==> src/rtl/stg_ma_np_if.sv <==
// stg_ma_np_if: memory-port bundle of the stg_ma_np stage.
// The stage is the master. It drives the phase counter, the one-hot request, the
// write strobe, the per-port addresses and the shared store data.
// The memory side is the slave. It returns per-port acknowledges and read data.
interface stg_ma_np_if #(
    parameter int ADDR_W = 24,
    parameter int DATA_W = 24,
    parameter int NPORTS = 2,
    parameter int MP_W   = 1
);
    logic [MP_W-1:0]          ow_mem_mp;
    logic [NPORTS-1:0]        ow_mem_req;
    logic                     ow_mem_we;
    logic [NPORTS*ADDR_W-1:0] ow_mem_addr;
    logic [DATA_W-1:0]        ow_mem_wdata;
    logic [NPORTS-1:0]        iw_mem_ack;
    logic [NPORTS*DATA_W-1:0] iw_mem_rdata;

    modport master (
        output ow_mem_mp,
        output ow_mem_req,
        output ow_mem_we,
        output ow_mem_addr,
        output ow_mem_wdata,
        input  iw_mem_ack,
        input  iw_mem_rdata
    );

    modport slave (
        input  ow_mem_mp,
        input  ow_mem_req,
        input  ow_mem_we,
        input  ow_mem_addr,
        input  ow_mem_wdata,
        output iw_mem_ack,
        output iw_mem_rdata
    );
endinterface

==> src/rtl/stg_ma_np.sv <==
// stg_ma_np: parametrised memory-access pipeline stage between execute and write-back.
//
// Overview:
// - NPORTS memory ports are time-multiplexed by a free-running phase counter.
// - A memory op is bound to the port whose phase is current when it is accepted.
// - At most one request is outstanding at a time.
// - Upstream is stalled while that request waits for its acknowledge.
// - All sideband signals toward write-back are registered.
//
// Optional feature (macro STG_MA_NP_TIMEOUT_EN):
// - Adds an ack timeout after TIMEOUT_CYC cycles.
// - A timed-out request retires as a faulted bubble on ow_fault.
module stg_ma_np #(
    parameter int ADDR_W      = 24,
    parameter int DATA_W      = 24,
    parameter int OPC_W       = 8,
    parameter int TGT_GP_W    = 4,
    parameter int TGT_SR_W    = 2,
    parameter int NPORTS      = 2,
    parameter int MP_W        = 1,
    parameter int TIMEOUT_CYC = 255
) (
    input  logic                iw_clk,
    input  logic                iw_rst,
    input  logic                iw_valid,
    input  logic [ADDR_W-1:0]   iw_pc,
    input  logic [DATA_W-1:0]   iw_instr,
    input  logic [OPC_W-1:0]    iw_opc,
    input  logic [TGT_GP_W-1:0] iw_tgt_gp,
    input  logic                iw_tgt_gp_we,
    input  logic [TGT_SR_W-1:0] iw_tgt_sr,
    input  logic                iw_tgt_sr_we,
    input  logic                iw_mem_rd,
    input  logic                iw_mem_wr,
    input  logic [ADDR_W-1:0]   iw_addr,
    input  logic [DATA_W-1:0]   iw_result,
    output logic                ow_stall,
    output logic                ow_valid,
    output logic [ADDR_W-1:0]   ow_pc,
    output logic [DATA_W-1:0]   ow_instr,
    output logic [OPC_W-1:0]    ow_opc,
    output logic [TGT_GP_W-1:0] ow_tgt_gp,
    output logic                ow_tgt_gp_we,
    output logic [TGT_SR_W-1:0] ow_tgt_sr,
    output logic                ow_tgt_sr_we,
    output logic [DATA_W-1:0]   ow_result,
`ifdef STG_MA_NP_TIMEOUT_EN
    output logic                ow_fault,
`endif
    stg_ma_np_if.master         mem
);

    // Reject configurations where the phase counter cannot reach every port.
    if (NPORTS < 1 || (2 ** MP_W) < NPORTS || TIMEOUT_CYC < 1) begin : g_param_check
        $error("stg_ma_np: need NPORTS>=1, 2**MP_W>=NPORTS and TIMEOUT_CYC>=1");
    end

    typedef enum logic [0:0] {
        ST_IDLE,
        ST_REQ
    } state_t;

    state_t              r_state, n_state;
    logic [MP_W-1:0]     r_mp;
    logic [MP_W-1:0]     r_port, n_port;
    logic                r_store, n_store;
    logic                r_valid, n_valid;
    logic [ADDR_W-1:0]   r_pc, n_pc;
    logic [DATA_W-1:0]   r_instr, n_instr;
    logic [OPC_W-1:0]    r_opc, n_opc;
    logic [TGT_GP_W-1:0] r_tgt_gp, n_tgt_gp;
    logic                r_tgt_gp_we, n_tgt_gp_we;
    logic [TGT_SR_W-1:0] r_tgt_sr, n_tgt_sr;
    logic                r_tgt_sr_we, n_tgt_sr_we;
    logic [DATA_W-1:0]   r_result, n_result;
    logic [NPORTS-1:0]   r_req, n_req;
    logic                r_we, n_we;
    logic [ADDR_W-1:0]   r_addr, n_addr;
    logic [DATA_W-1:0]   r_wdata, n_wdata;

    logic [NPORTS-1:0]   phase_onehot;
    logic                ack_sel;
    logic [DATA_W-1:0]   rdata_sel;

`ifdef STG_MA_NP_TIMEOUT_EN
    // The counter only has to count 0..TIMEOUT_CYC-1.
    localparam int WAIT_W = (TIMEOUT_CYC > 1) ? $clog2(TIMEOUT_CYC) : 1;
    logic [WAIT_W-1:0]   r_wait, n_wait;
    logic                r_fault, n_fault;
`endif

    // The phase counter runs freely, even while stalled, and wraps at NPORTS-1.
    always_ff @(posedge iw_clk) begin
        if (iw_rst) begin
            r_mp <= '0;
        end else if (r_mp == MP_W'(NPORTS - 1)) begin
            r_mp <= '0;
        end else begin
            r_mp <= r_mp + MP_W'(1);
        end
    end

    // Decode the current phase into a one-hot request.
    // Select the ack and read data of the port that owns the outstanding request.
    always_comb begin
        phase_onehot = '0;
        ack_sel      = 1'b0;
        rdata_sel    = '0;
        for (int p = 0; p < NPORTS; p++) begin
            phase_onehot[p] = (r_mp == MP_W'(p));
            if (r_port == MP_W'(p)) begin
                ack_sel   = mem.iw_mem_ack[p];
                rdata_sel = mem.iw_mem_rdata[p*DATA_W +: DATA_W];
            end
        end
    end

    // Next-state and next-output logic: accept in IDLE, wait for the bound port's ack in REQ.
    always_comb begin
        n_state     = r_state;
        n_port      = r_port;
        n_store     = r_store;
        n_valid     = 1'b0;
        n_pc        = r_pc;
        n_instr     = r_instr;
        n_opc       = r_opc;
        n_tgt_gp    = r_tgt_gp;
        n_tgt_gp_we = r_tgt_gp_we;
        n_tgt_sr    = r_tgt_sr;
        n_tgt_sr_we = r_tgt_sr_we;
        n_result    = r_result;
        n_req       = r_req;
        n_we        = r_we;
        n_addr      = r_addr;
        n_wdata     = r_wdata;
`ifdef STG_MA_NP_TIMEOUT_EN
        n_wait      = r_wait;
        n_fault     = 1'b0;
`endif
        case (r_state)
            ST_IDLE: begin
                if (iw_valid) begin
                    n_pc        = iw_pc;
                    n_instr     = iw_instr;
                    n_opc       = iw_opc;
                    n_tgt_gp    = iw_tgt_gp;
                    n_tgt_gp_we = iw_tgt_gp_we;
                    n_tgt_sr    = iw_tgt_sr;
                    n_tgt_sr_we = iw_tgt_sr_we;
                    if (iw_mem_rd || iw_mem_wr) begin
                        // A store wins when both rd and wr are set, so its rdata is never used.
                        n_state = ST_REQ;
                        n_port  = r_mp;
                        n_store = iw_mem_wr;
                        n_req   = phase_onehot;
                        n_we    = iw_mem_wr;
                        n_addr  = iw_addr;
                        n_wdata = iw_result;
`ifdef STG_MA_NP_TIMEOUT_EN
                        n_wait  = '0;
`endif
                    end else begin
                        n_valid  = 1'b1;
                        n_result = iw_result;
                    end
                end
            end
            ST_REQ: begin
                if (ack_sel) begin
                    n_state  = ST_IDLE;
                    n_req    = '0;
                    n_we     = 1'b0;
                    n_valid  = 1'b1;
                    n_result = r_store ? r_wdata : rdata_sel;
                end
`ifdef STG_MA_NP_TIMEOUT_EN
                else if (r_wait == WAIT_W'(TIMEOUT_CYC - 1)) begin
                    n_state     = ST_IDLE;
                    n_req       = '0;
                    n_we        = 1'b0;
                    n_valid     = 1'b1;
                    n_fault     = 1'b1;
                    n_tgt_gp_we = 1'b0;
                    n_tgt_sr_we = 1'b0;
                    n_result    = '0;
                end else begin
                    n_wait = r_wait + WAIT_W'(1);
                end
`endif
            end
            default: begin
                n_state = ST_IDLE;
            end
        endcase
    end

    // State and pipeline register bank; reset drops any outstanding request without a write-back.
    always_ff @(posedge iw_clk) begin
        if (iw_rst) begin
            r_state     <= ST_IDLE;
            r_port      <= '0;
            r_store     <= 1'b0;
            r_valid     <= 1'b0;
            r_pc        <= '0;
            r_instr     <= '0;
            r_opc       <= '0;
            r_tgt_gp    <= '0;
            r_tgt_gp_we <= 1'b0;
            r_tgt_sr    <= '0;
            r_tgt_sr_we <= 1'b0;
            r_result    <= '0;
            r_req       <= '0;
            r_we        <= 1'b0;
            r_addr      <= '0;
            r_wdata     <= '0;
`ifdef STG_MA_NP_TIMEOUT_EN
            r_wait      <= '0;
            r_fault     <= 1'b0;
`endif
        end else begin
            r_state     <= n_state;
            r_port      <= n_port;
            r_store     <= n_store;
            r_valid     <= n_valid;
            r_pc        <= n_pc;
            r_instr     <= n_instr;
            r_opc       <= n_opc;
            r_tgt_gp    <= n_tgt_gp;
            r_tgt_gp_we <= n_tgt_gp_we;
            r_tgt_sr    <= n_tgt_sr;
            r_tgt_sr_we <= n_tgt_sr_we;
            r_result    <= n_result;
            r_req       <= n_req;
            r_we        <= n_we;
            r_addr      <= n_addr;
            r_wdata     <= n_wdata;
`ifdef STG_MA_NP_TIMEOUT_EN
            r_wait      <= n_wait;
            r_fault     <= n_fault;
`endif
        end
    end

    // Fan the single captured address out to the requesting port only.
    // Every other slice reads 0.
    always_comb begin
        mem.ow_mem_addr = '0;
        for (int p = 0; p < NPORTS; p++) begin
            if (r_req[p]) begin
                mem.ow_mem_addr[p*ADDR_W +: ADDR_W] = r_addr;
            end
        end
    end

    assign mem.ow_mem_mp    = r_mp;
    assign mem.ow_mem_req   = r_req;
    assign mem.ow_mem_we    = r_we;
    assign mem.ow_mem_wdata = r_wdata;

    assign ow_stall     = (r_state == ST_REQ);
    assign ow_valid     = r_valid;
    assign ow_pc        = r_pc;
    assign ow_instr     = r_instr;
    assign ow_opc       = r_opc;
    assign ow_tgt_gp    = r_tgt_gp;
    assign ow_tgt_gp_we = r_tgt_gp_we;
    assign ow_tgt_sr    = r_tgt_sr;
    assign ow_tgt_sr_we = r_tgt_sr_we;
    assign ow_result    = r_result;
`ifdef STG_MA_NP_TIMEOUT_EN
    assign ow_fault     = r_fault;
`endif

endmodule
==> src/flat_wrapper.sv <==
// flat-port wrapper written by rule: the top's interface ports become plain ports
module stg_ma_np_flat 
#(
    parameter int ADDR_W      = 24,
    parameter int DATA_W      = 24,
    parameter int OPC_W       = 8,
    parameter int TGT_GP_W    = 4,
    parameter int TGT_SR_W    = 2,
    parameter int NPORTS      = 2,
    parameter int MP_W        = 1,
    parameter int TIMEOUT_CYC = 255
)
  (iw_clk, iw_rst, iw_valid, iw_pc, iw_instr, iw_opc, iw_tgt_gp, iw_tgt_gp_we, iw_tgt_sr, iw_tgt_sr_we, iw_mem_rd, iw_mem_wr, iw_addr, iw_result, ow_stall, ow_valid, ow_pc, ow_instr, ow_opc, ow_tgt_gp, ow_tgt_gp_we, ow_tgt_sr, ow_tgt_sr_we, ow_result, mem_ow_mem_mp, mem_ow_mem_req, mem_ow_mem_we, mem_ow_mem_addr, mem_ow_mem_wdata, mem_iw_mem_ack, mem_iw_mem_rdata);
  stg_ma_np_if #(.ADDR_W(ADDR_W), .DATA_W(DATA_W), .NPORTS(NPORTS), .MP_W(MP_W)) mem_i ();
  input  logic iw_clk;
  input  logic iw_rst;
  input  logic iw_valid;
  input  logic [ADDR_W-1:0] iw_pc;
  input  logic [DATA_W-1:0] iw_instr;
  input  logic [OPC_W-1:0] iw_opc;
  input  logic [TGT_GP_W-1:0] iw_tgt_gp;
  input  logic iw_tgt_gp_we;
  input  logic [TGT_SR_W-1:0] iw_tgt_sr;
  input  logic iw_tgt_sr_we;
  input  logic iw_mem_rd;
  input  logic iw_mem_wr;
  input  logic [ADDR_W-1:0] iw_addr;
  input  logic [DATA_W-1:0] iw_result;
  output logic ow_stall;
  output logic ow_valid;
  output logic [ADDR_W-1:0] ow_pc;
  output logic [DATA_W-1:0] ow_instr;
  output logic [OPC_W-1:0] ow_opc;
  output logic [TGT_GP_W-1:0] ow_tgt_gp;
  output logic ow_tgt_gp_we;
  output logic [TGT_SR_W-1:0] ow_tgt_sr;
  output logic ow_tgt_sr_we;
  output logic [DATA_W-1:0] ow_result;
  output wire logic [$bits(mem_i.ow_mem_mp)-1:0] mem_ow_mem_mp;
  output wire logic [$bits(mem_i.ow_mem_req)-1:0] mem_ow_mem_req;
  output wire logic [$bits(mem_i.ow_mem_we)-1:0] mem_ow_mem_we;
  output wire logic [$bits(mem_i.ow_mem_addr)-1:0] mem_ow_mem_addr;
  output wire logic [$bits(mem_i.ow_mem_wdata)-1:0] mem_ow_mem_wdata;
  input wire logic [$bits(mem_i.iw_mem_ack)-1:0] mem_iw_mem_ack;
  input wire logic [$bits(mem_i.iw_mem_rdata)-1:0] mem_iw_mem_rdata;
  assign mem_ow_mem_mp = mem_i.ow_mem_mp;
  assign mem_ow_mem_req = mem_i.ow_mem_req;
  assign mem_ow_mem_we = mem_i.ow_mem_we;
  assign mem_ow_mem_addr = mem_i.ow_mem_addr;
  assign mem_ow_mem_wdata = mem_i.ow_mem_wdata;
  assign mem_i.iw_mem_ack = mem_iw_mem_ack;
  assign mem_i.iw_mem_rdata = mem_iw_mem_rdata;
  stg_ma_np #(.ADDR_W(ADDR_W), .DATA_W(DATA_W), .OPC_W(OPC_W), .TGT_GP_W(TGT_GP_W), .TGT_SR_W(TGT_SR_W), .NPORTS(NPORTS), .MP_W(MP_W), .TIMEOUT_CYC(TIMEOUT_CYC)) u_core (.iw_clk(iw_clk), .iw_rst(iw_rst), .iw_valid(iw_valid), .iw_pc(iw_pc), .iw_instr(iw_instr), .iw_opc(iw_opc), .iw_tgt_gp(iw_tgt_gp), .iw_tgt_gp_we(iw_tgt_gp_we), .iw_tgt_sr(iw_tgt_sr), .iw_tgt_sr_we(iw_tgt_sr_we), .iw_mem_rd(iw_mem_rd), .iw_mem_wr(iw_mem_wr), .iw_addr(iw_addr), .iw_result(iw_result), .ow_stall(ow_stall), .ow_valid(ow_valid), .ow_pc(ow_pc), .ow_instr(ow_instr), .ow_opc(ow_opc), .ow_tgt_gp(ow_tgt_gp), .ow_tgt_gp_we(ow_tgt_gp_we), .ow_tgt_sr(ow_tgt_sr), .ow_tgt_sr_we(ow_tgt_sr_we), .ow_result(ow_result), .mem(mem_i));
endmodule
==> config.mk <==
export PLATFORM = ihp-sg13g2
export DESIGN_NAME = stg_ma_np_flat
export DESIGN_NICKNAME = d
export VERILOG_FILES = /design/src/rtl/stg_ma_np_if.sv /design/src/rtl/stg_ma_np.sv /design/src/flat_wrapper.sv
export SDC_FILE = /design/constraint.sdc
export NUM_CORES = 1
export LEC_CHECK = 0
export BUFFER_PORTS_ARGS = -buffer_cell sg13g2_buf_2
export CAP_MARGIN = 20
export CORE_UTILIZATION = 50
export CTS_BUF_LIST = sg13g2_buf_4
export DETAILED_ROUTE_END_ITERATION = 16
export PLACE_DENSITY = 0.86
export SLEW_MARGIN = 20
export SYNTH_ARGS = -nofsm -noshare
export SYNTH_HDL_FRONTEND = slang
export SYNTH_SLANG_ARGS = --single-unit
==> constraint.sdc <==
create_clock -name iw_clk -period 1.3 [get_ports iw_clk]
set_input_delay 0 -clock iw_clk [delete_from_list [all_inputs] [get_ports iw_clk]]
set_output_delay 0 -clock iw_clk [all_outputs]
set_load 0.05 [all_outputs]
==> out/summary.md, run 1 <==
The clock tree synthesis step divided the H-tree into 5 levels. Counting tap cells, the placed design contains a total of 1313 instances. The worst path uses 92.7% of the clock period. Dividing the detail-routed wire length by the instance count gives 30.0 µm. For the CTS buffer count, the log shows 49.

The tool flagged a number of max-cap violations equal to 0. For this design the top-level I/O count stands at 333. Power spread over the standard cell area amounts to 533 nW/µm². The initial antenna violation count was 0; the number of antenna-violating nets in the routed design was 0. Setup repair after global routing left no endpoint under its margin. The fraction of final layout cells with drive strength greater than 1 was 26.8%; the aggregate global-route resource usage was 15.7%. The maximum VDD drop was 15.1 mV. For the final routed database, the setup TNS stands at 0 ps. The max-fanout violation count was 1.

The tools report the aggregate global routing overflow as 0. The die area is 38500 µm². The CTS clock-pin slew for the worst setup and hold paths works out to 40 ps.

For the worst setup path, the data arrival time is 1440 ps. The final reports fail on fanout limit. On the final layout, the worst clock skew is 12.5 ps.

The initial detailed-routing violation count was 952. For the number of max-slew violations in the final report, the log shows 0. Synthesis-to-layout area growth: 59.7%.

The critical path crosses 5 cells after its start point. Once the floorplan was initialized, standard cells occupied 50.9% of the core. The die is 196 µm wide. Across all setup checks in the final design, the least slack found is 94.5 ps. The run gives 42 as the number of core rows. For the worst setup path, the data required time is 1540 ps. The tools report the routed wire length as 46600 µm. After synthesis the cells add up to 13000 µm². For this block, wires on Metal2 add up to 23500 µm. The number of antenna diodes is 0. The number of non-filler instances in the completed layout came out at 1550. Once layout is complete, the utilization of the core stands at 81.2%.

The die height was 196 µm. Buffers placed on the I/O ports in this run total 332. Synthesis produced a netlist whose cell count is 800. Largest buffer count on any clock path: 3.

The tree is rooted in a sg13g2_buf_4. The Metal4 wire length is 4510 µm, and the minimum clock period is 1210 ps. The core region is 25500 µm². Together, buffers and inverters on the worst path number 2. The relative max-transition margin was 90.4%. The detailed router placed 8897 vias in this run.

The total iterations of the first detailed-routing run came out at 5. The critical path goes through buf_8, mux2_1, dlygate4sd3_1, a21oi_1, a221oi_1. The transition time at the pin with the least slew margin was 241 ps. The cell family contributing the most delay on the critical path is buffers and inverters.

For the warning count from the yosys run, the log shows 1. The clock latency on the worst-skew pair is 390 ps. For this design, the slowest cell found on the critical path is sg13g2_dlygate4sd3_1. Routability-driven placement finished with a final weighted congestion of 0.631. The most common cell after layout, fill and taps aside was sg13g2_buf_2. The run gives 54.3% as the sequential-to-total area share from yosys stat.

The wire length on Metal3 was 18500 µm. Leaving out fill and tap cells, the most frequent cells in the layout are sg13g2_buf_2, sg13g2_nand2_1, sg13g2_a21oi_1, sg13g2_dlygate4sd3_1, sg13g2_tiehi. Summed over all nets, the half-perimeter wirelength after detailed placement is 29000 µm. The highest clock rate is 830 MHz, and the static power due to leakage is 495 nW. Post-detailed-placement cell area: 17200 µm². The tools report the startpoint type of the worst setup path as a flop. TritonCTS built the clock tree.

Hold timing on the final database bottoms out at a slack of 19.2 ps. Counting cells, the worst reg-to-reg path comes to 5. The flow ran to the end, but the final reports show violations. The synthesized area per cell is 16.2 µm².

Prior to clock tree synthesis, the placed netlist has a worst setup slack of 98.5 ps. The distinct cell type count of the synthesized netlist was 20; the final count of hold timing violations was 0. Counting instances, the worst hold path has a depth of 4.

After filler insertion, the fill cell instance count of the layout stands at 905. The number of storage elements in the synthesis netlist came out at 144. The worst setup path is of the flop to flop kind. The tools report the total number of nets in the final design as 1703. The logs give 20700 µm² for the final design area excluding fillers and 144 for the clock sink count. Across the placement rows, the number of tap cells is 0. The class of the tightest hold or removal check is primary input to flop. After detailed routing, the number of vias per cell comes to 5.74.

The tools report the kind of capture point of the worst setup path as a flop. Setup violations remaining at the end of the flow were counted as 0. The tools report the first-pass GRT wire length as 68300 µm. Via count of the first global-routing pass: 8662. Of all nets on the critical path, the largest fanout is 7. After layout, the design draws a total of 11.1 mW.

For this run, design rule violations remaining after detail routing come to 0. The largest stage delay on the critical path is 370 ps. Entering global routing, the biggest net connects 17 pins.
sequential cells by signal, summed over array words and instances (netlist names):
name	count
u_core.mem.ow_mem_mp	1
u_core.ow_tgt_gp	4
u_core.r_store	1
u_core.r_port	1
u_core.mem.ow_mem_wdata	24
u_core.ow_tgt_sr_we	1
u_core.ow_stall	1
u_core.ow_tgt_sr	2
u_core.r_addr	24
u_core.ow_pc	24
u_core.ow_opc	8
u_core.mem.ow_mem_we	1
u_core.ow_result	24
u_core.ow_tgt_gp_we	1
u_core.ow_instr	24
u_core.mem.ow_mem_req	2
u_core.ow_valid	1
worst reg2reg max path: cells and delay by family, from the launching register on:
kind | cells | stage delay (ps)
flops | 1 | 210
compound gates | 2 | 230
mux | 1 | 130
buf+inv | 2 | 480
cell usage after synthesis:
| cell | n | area [µm²] |
|---|---|---|
| sg13g2_buf_1 | 30 | 218 |
| sg13g2_o21ai_1 | 24 | 218 |
| sg13g2_a21oi_1 | 166 | 1510 |
| sg13g2_buf_2 | 23 | 209 |
| sg13g2_dfrbpq_1 | 144 | 7050 |
| sg13g2_nand2b_1 | 3 | 27.2 |
| sg13g2_tiehi | 1 | 7.26 |
| sg13g2_nand2_1 | 227 | 1650 |
| sg13g2_a221oi_1 | 24 | 348 |
| sg13g2_a22oi_1 | 2 | 21.7 |
| sg13g2_mux2_1 | 25 | 454 |
| sg13g2_buf_16 | 1 | 45.4 |
| sg13g2_nand2_2 | 2 | 21.8 |
| sg13g2_and2_1 | 48 | 435 |
| sg13g2_nor2b_2 | 2 | 25.4 |
| sg13g2_buf_4 | 16 | 232 |
| sg13g2_nand3_1 | 26 | 236 |
| sg13g2_buf_8 | 4 | 94.3 |
| sg13g2_inv_1 | 26 | 142 |
| sg13g2_nor2_1 | 6 | 43.5 |
cell families (layout without fill, tap and decap cells):
| kind of cell | Yosys count | count (layout) | share of synthesized area [%] |
|---|---|---|---|
| compound gates | 216 | 216 | 16.1 |
| buf+inv | 100 | 707 | 7.24 |
| flops | 144 | 144 | 54.3 |
| mux | 25 | 25 | 3.49 |
| other cells | 1 | 144 | 0.0559 |
| simple gates | 314 | 314 | 18.8 |
what timing repair did:
| action | CTS | global route |
|---|---|---|
| gates resized for setup | 0 | 8 |
| endpoints found under the hold margin | 140 | 1 |
| endpoints found under the setup margin | 0 | 33 |
| setup buffers | 0 | 8 |
| hold buffers | 163 | 1 |
per-layer routing:
metal	GRT usage (%)	vias up	part of all wire [%]
Metal1	-	4131	-
Metal2	41.3	4171	50
Metal3	21.6	581	40
Metal4	2.66	14	9.7
Metal5	0	-	0.13
report_power, final:
group	switching [mW]	internal [mW]
Sequential	0.125	6.32
Combinational	1.14	0.790
Clock	1.27	1.41
Total	2.53	8.52
worst paths after layout:
check                                                      from                                end  slack, ps
worst max-delay path                 u_core.r_port$_SDFFE_PP0P_  u_core.ow_result[13]$_SDFFE_PP0P_         90
worst min-delay path                        mem_iw_mem_rdata[3]   u_core.ow_result[3]$_SDFFE_PP0P_         20
worst max register to register       u_core.r_port$_SDFFE_PP0P_  u_core.ow_result[13]$_SDFFE_PP0P_         90
worst min register to register  u_core.mem.ow_mem_mp$_SDFF_PP0_    u_core.mem.ow_mem_mp$_SDFF_PP0_        280
final cells by class:
| type | instances | area, µm² | share of cell area (%) |
|---|---|---|---|
| clock buffers | 49 | 711 | 3.43 |
| clock inverters | 16 | 87.1 | 0.420 |
| tie cells | 144 | 1050 | 5.04 |
| multi-input cells | 555 | 4980 | 24.0 |
| repair buffers | 616 | 6710 | 32.4 |
| flip-flops and latches | 144 | 7060 | 34.0 |
| inverters | 26 | 142 | 0.682 |
(Power assumes the default switching activity.)
==> inputs of run 2 (changes only) <==
--- a/config.mk
+++ b/config.mk
@@ -5,12 +5,15 @@
 export SDC_FILE = /design/constraint.sdc
 export NUM_CORES = 1
 export LEC_CHECK = 0
+export ABC_AREA = 1
 export BUFFER_PORTS_ARGS = -buffer_cell sg13g2_buf_2
 export CAP_MARGIN = 20
-export CORE_UTILIZATION = 50
+export CORE_MARGIN = 20
+export CORE_UTILIZATION = 51
 export CTS_BUF_LIST = sg13g2_buf_4
+export CTS_CLUSTER_SIZE = 5
 export DETAILED_ROUTE_END_ITERATION = 16
-export PLACE_DENSITY = 0.86
+export PLACE_DENSITY = 0.87
 export SLEW_MARGIN = 20
 export SYNTH_ARGS = -nofsm -noshare
 export SYNTH_HDL_FRONTEND = slang
==> run 2 against run 1 <==
Compared with the run above:
- the run ends with fanout limit, setup timing unresolved
- non-clock buffer count fell by 8
- cell count is 7.4% higher
- clock power increased by 1%
- global-route usage grew 0.85 points
- critical path depth rose by 2
- combinational power increased by 12%
- worst hold slack improved by 22 ps
- register-to-register slack worse by 98 ps
- via count is 8.3% higher
- worst setup slack got worse by 98 ps
- die area grew 4.8%
==> out/summary.md, run 2 <==
The clock net in this run drives a total of 144 sinks. After floorplanning, the core was divided into 41 placement rows. Of all nets on the critical path, the largest fanout is 8. Walking the worst path, the cells encountered are buf_2, buf_1, buf_2, nor2_1, a21oi_1, nand2_1, nand2_1. The routed wire length is 51500 µm. After synthesis, the cell types taking the most area are sg13g2_dfrbpq_1, sg13g2_a21oi_1, sg13g2_o21ai_1. The transition time at the pin with the least slew margin was 212 ps. For the static power due to leakage, the log shows 445 nW.

The portion of total power attributed to the clock network is 23.7%, and the sum of net half-perimeters after detailed placement is 30900 µm. Of the total power, the share spent switching nets is 24.6%. The x dimension of the die was 201 µm. For the combinational power share, the log shows 18.9%.

In this run the biggest area consumer among cell types represents 53.5% of the synthesized area. The logs give 0 for the number of antenna-violating nets in the routed design and 91.5% for the relative max-transition margin. Dividing the detail-routed via count by the number of cells gives 5.79. The number of max-slew violations in the final report is 0.

The number of storage elements in the synthesis netlist works out to 144. The most common cell after layout, fill and taps aside was sg13g2_buf_2. The logs give 1 for the max-fanout violation count and 21.8% for the Metal3 layer usage reported by global route.

The tools report the first-pass GRT wire length as 73000 µm. The global routing stage identified its most utilized layer as Metal2. On the worst path, the slowest cell contributes a delay of 240 ps.

Synthesis produced 919 cells. The count of input and output buffers came out at 332. Before antenna repair, the detailed router went through 5 iterations.

The synthesized design spends more area on one cell type than any other, namely sg13g2_dfrbpq_1. During tapcell insertion the tool placed 0 well taps. In this run, the number of DRC markers left after iteration 0 of detailed routing was 987. The library cells used most frequently in the layout, excluding fill and tap cells, are sg13g2_buf_2, sg13g2_inv_1, sg13g2_dlygate4sd3_1, sg13g2_a21oi_1, sg13g2_tiehi.

The via count of the first global-routing pass was 9166. The slowest stage of the critical path is the sg13g2_dfrbpq_1 cell. The predominant post-synthesis flop cell is sg13g2_dfrbpq_1. The CTS clock-pin slew for the worst setup and hold paths was 50 ps; the data required time at the worst endpoint was 1570 ps. Max-cap violations in this run came to 0. The ratio of total power to cell area was 544 nW/µm²; the sequential-to-total area share from yosys stat was 53.5%. The wire length per cell is 31.0 µm. The run finished, with violations left. After detailed routing, the number of remaining DRC violations is 0. The distinct cell type count of the synthesized netlist came out at 19. 0 antenna diodes ended up in the layout. The tools report the effective utilization at floorplan as 53.1%. The startpoint type of the worst setup path is a flop. The mapped netlist covers 13200 µm². The tools report the initial antenna violation count as 0. Routability-driven placement finished with a final weighted congestion of 0.605.

The final worst-path cycle share was 100%; the Metal2 capacity usage during global routing was 42.8%. The die covers 40300 µm². The logs give 1570 ps for the endpoint arrival time on the critical path and 57.4% for the part of the power in registers. The clock latency on the worst-skew pair was 400 ps.

The cell count after placement came out at 1432. TritonCTS built the clock tree. Class of the tightest hold or removal check: primary input to flop. The area growth from synthesis to layout is 59.8%. The tools report the final-layout setup total negative slack as -3.31 ps. Global routing used 16.6% of the available tracks across all layers.

The worst setup path is captured at a flop. The CTS buffer count was 49; the area of the core was 24800 µm². The post-layout worst setup margin was -3.31 ps; the Metal4 wire length was 7130 µm. The fraction of final layout cells with drive strength greater than 1 is 25.1%, and the final design area excluding fillers is 21100 µm².

The startpoint identified for the worst hold timing path is mem_iw_mem_rdata[8]. Once placement finished, the instance area stood at 17500 µm². Measured along the y axis, the die boundary spans 201 µm.

During I/O placement, the number of pins put on the boundary was 333. Final number of setup-violating endpoints: 1. The startpoint identified for the worst register-to-register timing path is u_core.ow_stall$_SDFF_PP0_. The maximum level of the CTS H-tree came out at 5. The highest clock rate was 767 MHz. The final reports fail on fanout limit, setup timing. By count the netlist is led by sg13g2_a21oi_1, sg13g2_inv_1, sg13g2_dfrbpq_1, sg13g2_nand2_1, sg13g2_o21ai_1. Synthesized area per cell: 14.3 µm².

The type of the setup path with the least slack is flop to flop. The run gives 0 as the aggregate global routing overflow. In this run the register-to-register setup slack is -3 ps.

The number of post-CTS setup repair buffers is 0, and the Metal4 track utilization from global routing is 4.73%. Wire length on Metal3: 19300 µm. The tools report the largest buffer count on any clock path as 3. Across all layers, the routed design uses 9632 vias. The most common cell in the synthesized netlist is sg13g2_a21oi_1. The final count of hold timing violations came out at 0. For the internal power, the log shows 8.63 mW. For the final database, setup skew stands at 12.6 ps.

Launch point of the critical path: u_core.ow_stall$_SDFF_PP0_. For the maximum VDD drop, the log shows 9.87 mV. CTS placed an instance of sg13g2_buf_4 at the clock tree root. The worst-case setup slack after placement is 95.1 ps, and the number of non-filler instances in the completed layout is 1664. The total number of nets in the final design was 1817. The warning count from the yosys run was 1; the minimum hold slack was 41.2 ps. Summed over all nets, the switching power comes to 2.82 mW. For this block, wires on Metal2 add up to 25000 µm. Minimum clock period: 1300 ps. The maximum number of pins on one net before global-route repair is 17.
run 2: cell count changes in the layout (fill, tap and decap cells not counted), sizes merged, moves of 2 or more:
cell,before,now
a221oi,24,0
a22oi,2,0
and2,48,0
buf,501,490
dlygate4sd3,164,167
inv,42,182
mux2,25,0
nand2,229,136
nand2b,3,23
nand3,26,4
nand4,0,25
nor2,6,49
nor2b,2,23
o21ai,24,112
run 2: critical path, delay by kind of cell (launching register included):
kind | cells | cell delay [ps]
buffers and inverters | 3 | 530
DFF | 1 | 240
and+or+nand+nor | 3 | 260
AOI/OAI and AO/OA | 1 | 140
run 2: worst paths after layout:
| path | endpoint | cells past startpoint |
|---|---|---|
| worst min register to register | u_core.ow_opc[4]$_SDFFE_PP0P_ | 2 |
| worst min-delay path | u_core.ow_result[8]$_SDFFE_PP0P_ | 7 |
| worst max-delay path | u_core.ow_result[5]$_SDFFE_PP0P_ | 7 |
| worst max register to register | u_core.ow_result[5]$_SDFFE_PP0P_ | 7 |
run 2: power by group through the flow:
stage                     sequential (mW)  combinational, mW  clock [mW]
after floorplan                      7.01              0.622           0
after global placement               6.60               1.66           0
after detailed placement             6.61               1.69           0
final                                6.57               2.16        2.72
after global routing                 6.58               2.28        2.93
after CTS                            6.55               2.01        2.59
run 2: cell families (layout without fill, tap and decap cells):
logic type | after synthesis | after routing | share of synthesized area, %
buffers and inverters | 237 | 839 | 11.6
and+or+nand+nor | 260 | 260 | 15.7
DFF | 144 | 144 | 53.5
AOI/OAI and AO/OA | 277 | 277 | 19.1
other | 1 | 144 | 0.0551
run 2: layout make-up:
cell class                      count  area (µm²)
Sequential cell                   144        7060
Timing Repair Buffer              608        6650
Multi-Input combinational cell    537        4590
Fill cell                         819        3780
Tie cell                          144        1050
Inverter                          166         922
Clock buffer                       49         711
Clock inverter                     16        87.1
run 2: through the flow:
stage,utilization [%],power (mW)
after floorplan,-,7.63
after global placement,70.5,8.25
after detailed placement,70.5,8.30
after CTS,84.5,11.2
after global routing,84.8,11.8
final,84.8,11.5
run 2: layer usage:
| layer | share of wire [%] | vias to the layer above |
|---|---|---|
| Metal5 | 0.14 | - |
| Metal4 | 14 | 18 |
| Metal3 | 37 | 751 |
| Metal2 | 49 | 4501 |
| Metal1 | - | 4362 |
run 2: timing repair:
action                                 CTS  global route
hold buffers                           165             2
endpoints found under the hold margin  143             1
gates resized for setup                  0            16
setup endpoints to repair                0            44
==> inputs of run 3 (changes only) <==
--- a/config.mk
+++ b/config.mk
@@ -8,12 +8,13 @@
 export ABC_AREA = 1
 export BUFFER_PORTS_ARGS = -buffer_cell sg13g2_buf_2
 export CAP_MARGIN = 20
-export CORE_MARGIN = 20
+export CORE_MARGIN = 35
 export CORE_UTILIZATION = 51
 export CTS_BUF_LIST = sg13g2_buf_4
 export CTS_CLUSTER_SIZE = 5
 export DETAILED_ROUTE_END_ITERATION = 16
 export PLACE_DENSITY = 0.87
+export REMOVE_ABC_BUFFERS = 1
 export SLEW_MARGIN = 20
 export SYNTH_ARGS = -nofsm -noshare
 export SYNTH_HDL_FRONTEND = slang
==> run 3 against run 2 <==
Compared with the run above:
- the run ends with fanout limit unresolved
- worst hold slack worse by 10 ps
- die area is 32% higher
- cell count is 0.54% higher
==> out/summary.md, run 3 (synthesized netlist as in run 2, its figures left out) <==
Counting the fill cells in the layout gives 775. The tightest hold path in the finished design has a slack of 30.9 ps. After floorplanning, the core was sized to cover 24800 µm². Dividing the final minimum period by the clock period gives 92.7%. The number of core rows is 41.

The run gives 1 as the max-fanout violation count. X dimension of the die: 231 µm. The routed layout has 9885 vias. Routability-driven placement finished with a final weighted congestion of 0.638. Combinational logic burns 19.1% of the power. After legalization and detailed placement, the total HPWL measured 35400 µm. The endpoint arrival time on the critical path was 1470 ps; the wire length per cell was 34.0 µm.

Of all nets on the critical path, the largest fanout is 8. After detailed routing, the total wire length is 57000 µm. Across the run, the number of max-cap violations was 0.

In this run the tightest slew margin relative to its limit is 91.1%. The die height was 231 µm. The CTS buffer count came out at 49. The end of the worst register-to-register path is u_core.ow_opc[2]$_SDFFE_PP0P_.

At the worst endpoint, the required time is 1570 ps. The effective utilization at floorplan was 53.1%. During I/O placement, the number of pins put on the boundary was 333. Prior to clock tree synthesis, the placed netlist has a worst setup slack of 87.8 ps. The number of max-slew violations in the final report was 0. The flow inserted 0 tap cells.

Cell internal power was estimated by the tool at 8.64 mW. In this run the power density over the cells is 548 nW/µm². Total iterations of the first detailed-routing run: 5.

The most common cell after layout, fill and taps aside is sg13g2_buf_2. Including well taps, the total number of placed cells is 1443. In the final design database the tool counted 1826 nets.

The clock network is responsible for 24.4% of the overall power. The minimum setup slack among reg-to-reg paths is 100 ps. Setup repair after global routing left no endpoint under its margin. The run gives 9.71 mV as the maximum VDD drop.

The CTS clock-pin slew for the worst setup and hold paths is 50 ps. TritonCTS built the clock tree. Kind of capture point of the worst setup path: a flop.

The tools report the number of antenna diodes as 0. The aggregate global-route resource usage is 13.6%, and the maximum level of the CTS H-tree is 5. In the layout the commonest cells are sg13g2_buf_2, sg13g2_inv_1, sg13g2_dlygate4sd3_1, sg13g2_a21oi_1. Setup violations remaining at the end of the flow were counted as 0. The run gives 9275 as the via count of the first global-routing pass. After layout, the design draws a total of 11.6 mW. In the final timing run, aggregate negative setup slack is 0 ps. The run finished, with violations left. The type of the setup path with the least slack is flop to flop. The logs give 1673 for the number of non-filler instances in the completed layout and 95.0 ps for the post-layout worst setup margin. The highest clock rate is 830 MHz, and the part of the power in registers is 56.5%. The tools report the root buffer selected by CTS as sg13g2_buf_4.

Across the routed clock network, the largest skew measured is 17.2 ps. The first global-routing pass estimated 80200 µm of wire. In this run the remaining antenna-violating nets after routing total 0.

For the worst flop-to-flop path, the logic depth is 7. Entering global routing, the biggest net connects 17 pins. For the largest buffer count on any clock path, the log shows 3. The smallest clock period supported by the final layout is computed as 1200 ps. Net switching is 25.5% of the power.

In this run the worst hold path is classified as primary input to flop. The die area is 53300 µm². The run gives 2.96 mW as the switching power. The aggregate global routing overflow came out at 0.

The clock sink count is 144, and the clock latency on the worst-skew pair is 400 ps. The tools report the startpoint type of the worst setup path as a flop. The cell depth of the worst hold path is 6.

The static power due to leakage was 445 nW; the transition time at the pin with the least slew margin was 224 ps. The detailed router finished its first iteration with 1100 violations. The path with the worst hold slack has its endpoint at u_core.ow_result[22]$_SDFFE_PP0P_. The via count normalized by instance count is 5.91, and the synthesis-to-layout area growth is 60.5%. Cells with a size suffix above 1 make up 24.5% of the layout.

In the routed design, unresolved DRC markers number 0. In this run the most critical hold path is launched from iw_mem_rd. The startpoint identified for the worst register-to-register timing path is u_core.ow_stall$_SDFF_PP0_. For the initial antenna violation count, the log shows 0. Buffers placed on the I/O ports in this run total 332. The final reports fail on fanout limit. For the final count of hold timing violations, the log shows 0.
## run 3: changes by cell type in the layout (fill, tap and decap cells not counted)
cell / change
sg13g2_buf_1: +16
sg13g2_buf_2: -7
sg13g2_buf_8: +5
sg13g2_buf_4: -3
sg13g2_dfrbpq_1: +2
sg13g2_dfrbpq_2: -2
sg13g2_dlygate4sd3_1: -2
sg13g2_nor2_1: +1
sg13g2_nor2_2: -1
## run 3: how the worst max path moves through the flow
stage	startpoint	to	slack (ps)	depth (start not counted)
after floorplan	u_core.ow_stall$_SDFF_PP0_	u_core.mem.ow_mem_wdata[22]$_SDFFE_PP0P_	-3540	6
after global placement	u_core.r_store$_SDFFE_PP0P_	u_core.ow_result[5]$_SDFFE_PP0P_	160	7
after detailed placement	u_core.ow_stall$_SDFF_PP0_	u_core.ow_pc[10]$_SDFFE_PP0P_	90	7
after CTS	u_core.ow_stall$_SDFF_PP0_	u_core.ow_instr[0]$_SDFFE_PP0P_	70	7
after global routing	u_core.r_port$_SDFFE_PP0P_	u_core.ow_result[8]$_SDFFE_PP0P_	10	8
final	u_core.ow_stall$_SDFF_PP0_	u_core.ow_opc[2]$_SDFFE_PP0P_	100	7
## run 3: what timing repair did
item | CTS | global route
hold buffers | 165 | 0
hold endpoints to repair | 143 | 0
setup buffers | 0 | 0
setup endpoints to repair | 0 | 30
gates resized for setup | 0 | 9
## run 3: power by group through the flow
stage | registers [mW] | logic [mW] | clock network (mW)
6_report | 6.56 | 2.21 | 2.83
5_1_grt | 6.57 | 2.34 | 3.01
4_1_cts | 6.54 | 2.07 | 2.64
3_5_place_dp | 6.60 | 1.74 | 0
3_3_place_gp | 6.59 | 1.70 | 0
2_1_floorplan | 7.04 | 0.575 | 0
## run 3: through the flow
step | utilization (%) | instance area, µm²
floorplan | - | 13600
global placement | 71.0 | 17600
detailed placement | 71.0 | 17600
CTS | 85.1 | 21100
global route | 85.1 | 21200
finish | 85.1 | 21200
## run 3: critical path: stages, from the launching register on
cell	delay (ps)
sg13g2_dfrbpq_1	250
sg13g2_inv_8	50
sg13g2_nand2_2	40
sg13g2_buf_2	130
sg13g2_buf_1	170
sg13g2_buf_1	200
sg13g2_o21ai_1	130
sg13g2_a21oi_1	110
## run 3: layout make-up
type                       instances  area (µm²)  area share [%]
tie                              144        1050            4.94
sequential                       144        7050            33.3
multi-input combinational        537        4590            21.7
timing repair buffer             617        6750            31.9
clock inverter                    16        87.1           0.412
inverter                         166         922            4.36
clock buffer                      49         711            3.36
## run 3: per-layer routing
| layer | track usage (%) | vias up | routed length (µm) | part of all wire [%] |
|---|---|---|---|---|
| Metal1 | - | 4381 | - | - |
| Metal2 | 34.7 | 4684 | 27300 | 48 |
| Metal3 | 19.4 | 797 | 23200 | 41 |
| Metal4 | 2.07 | 23 | 6300 | 11 |
| Metal5 | 0.134 | - | 225 | 0.40 |
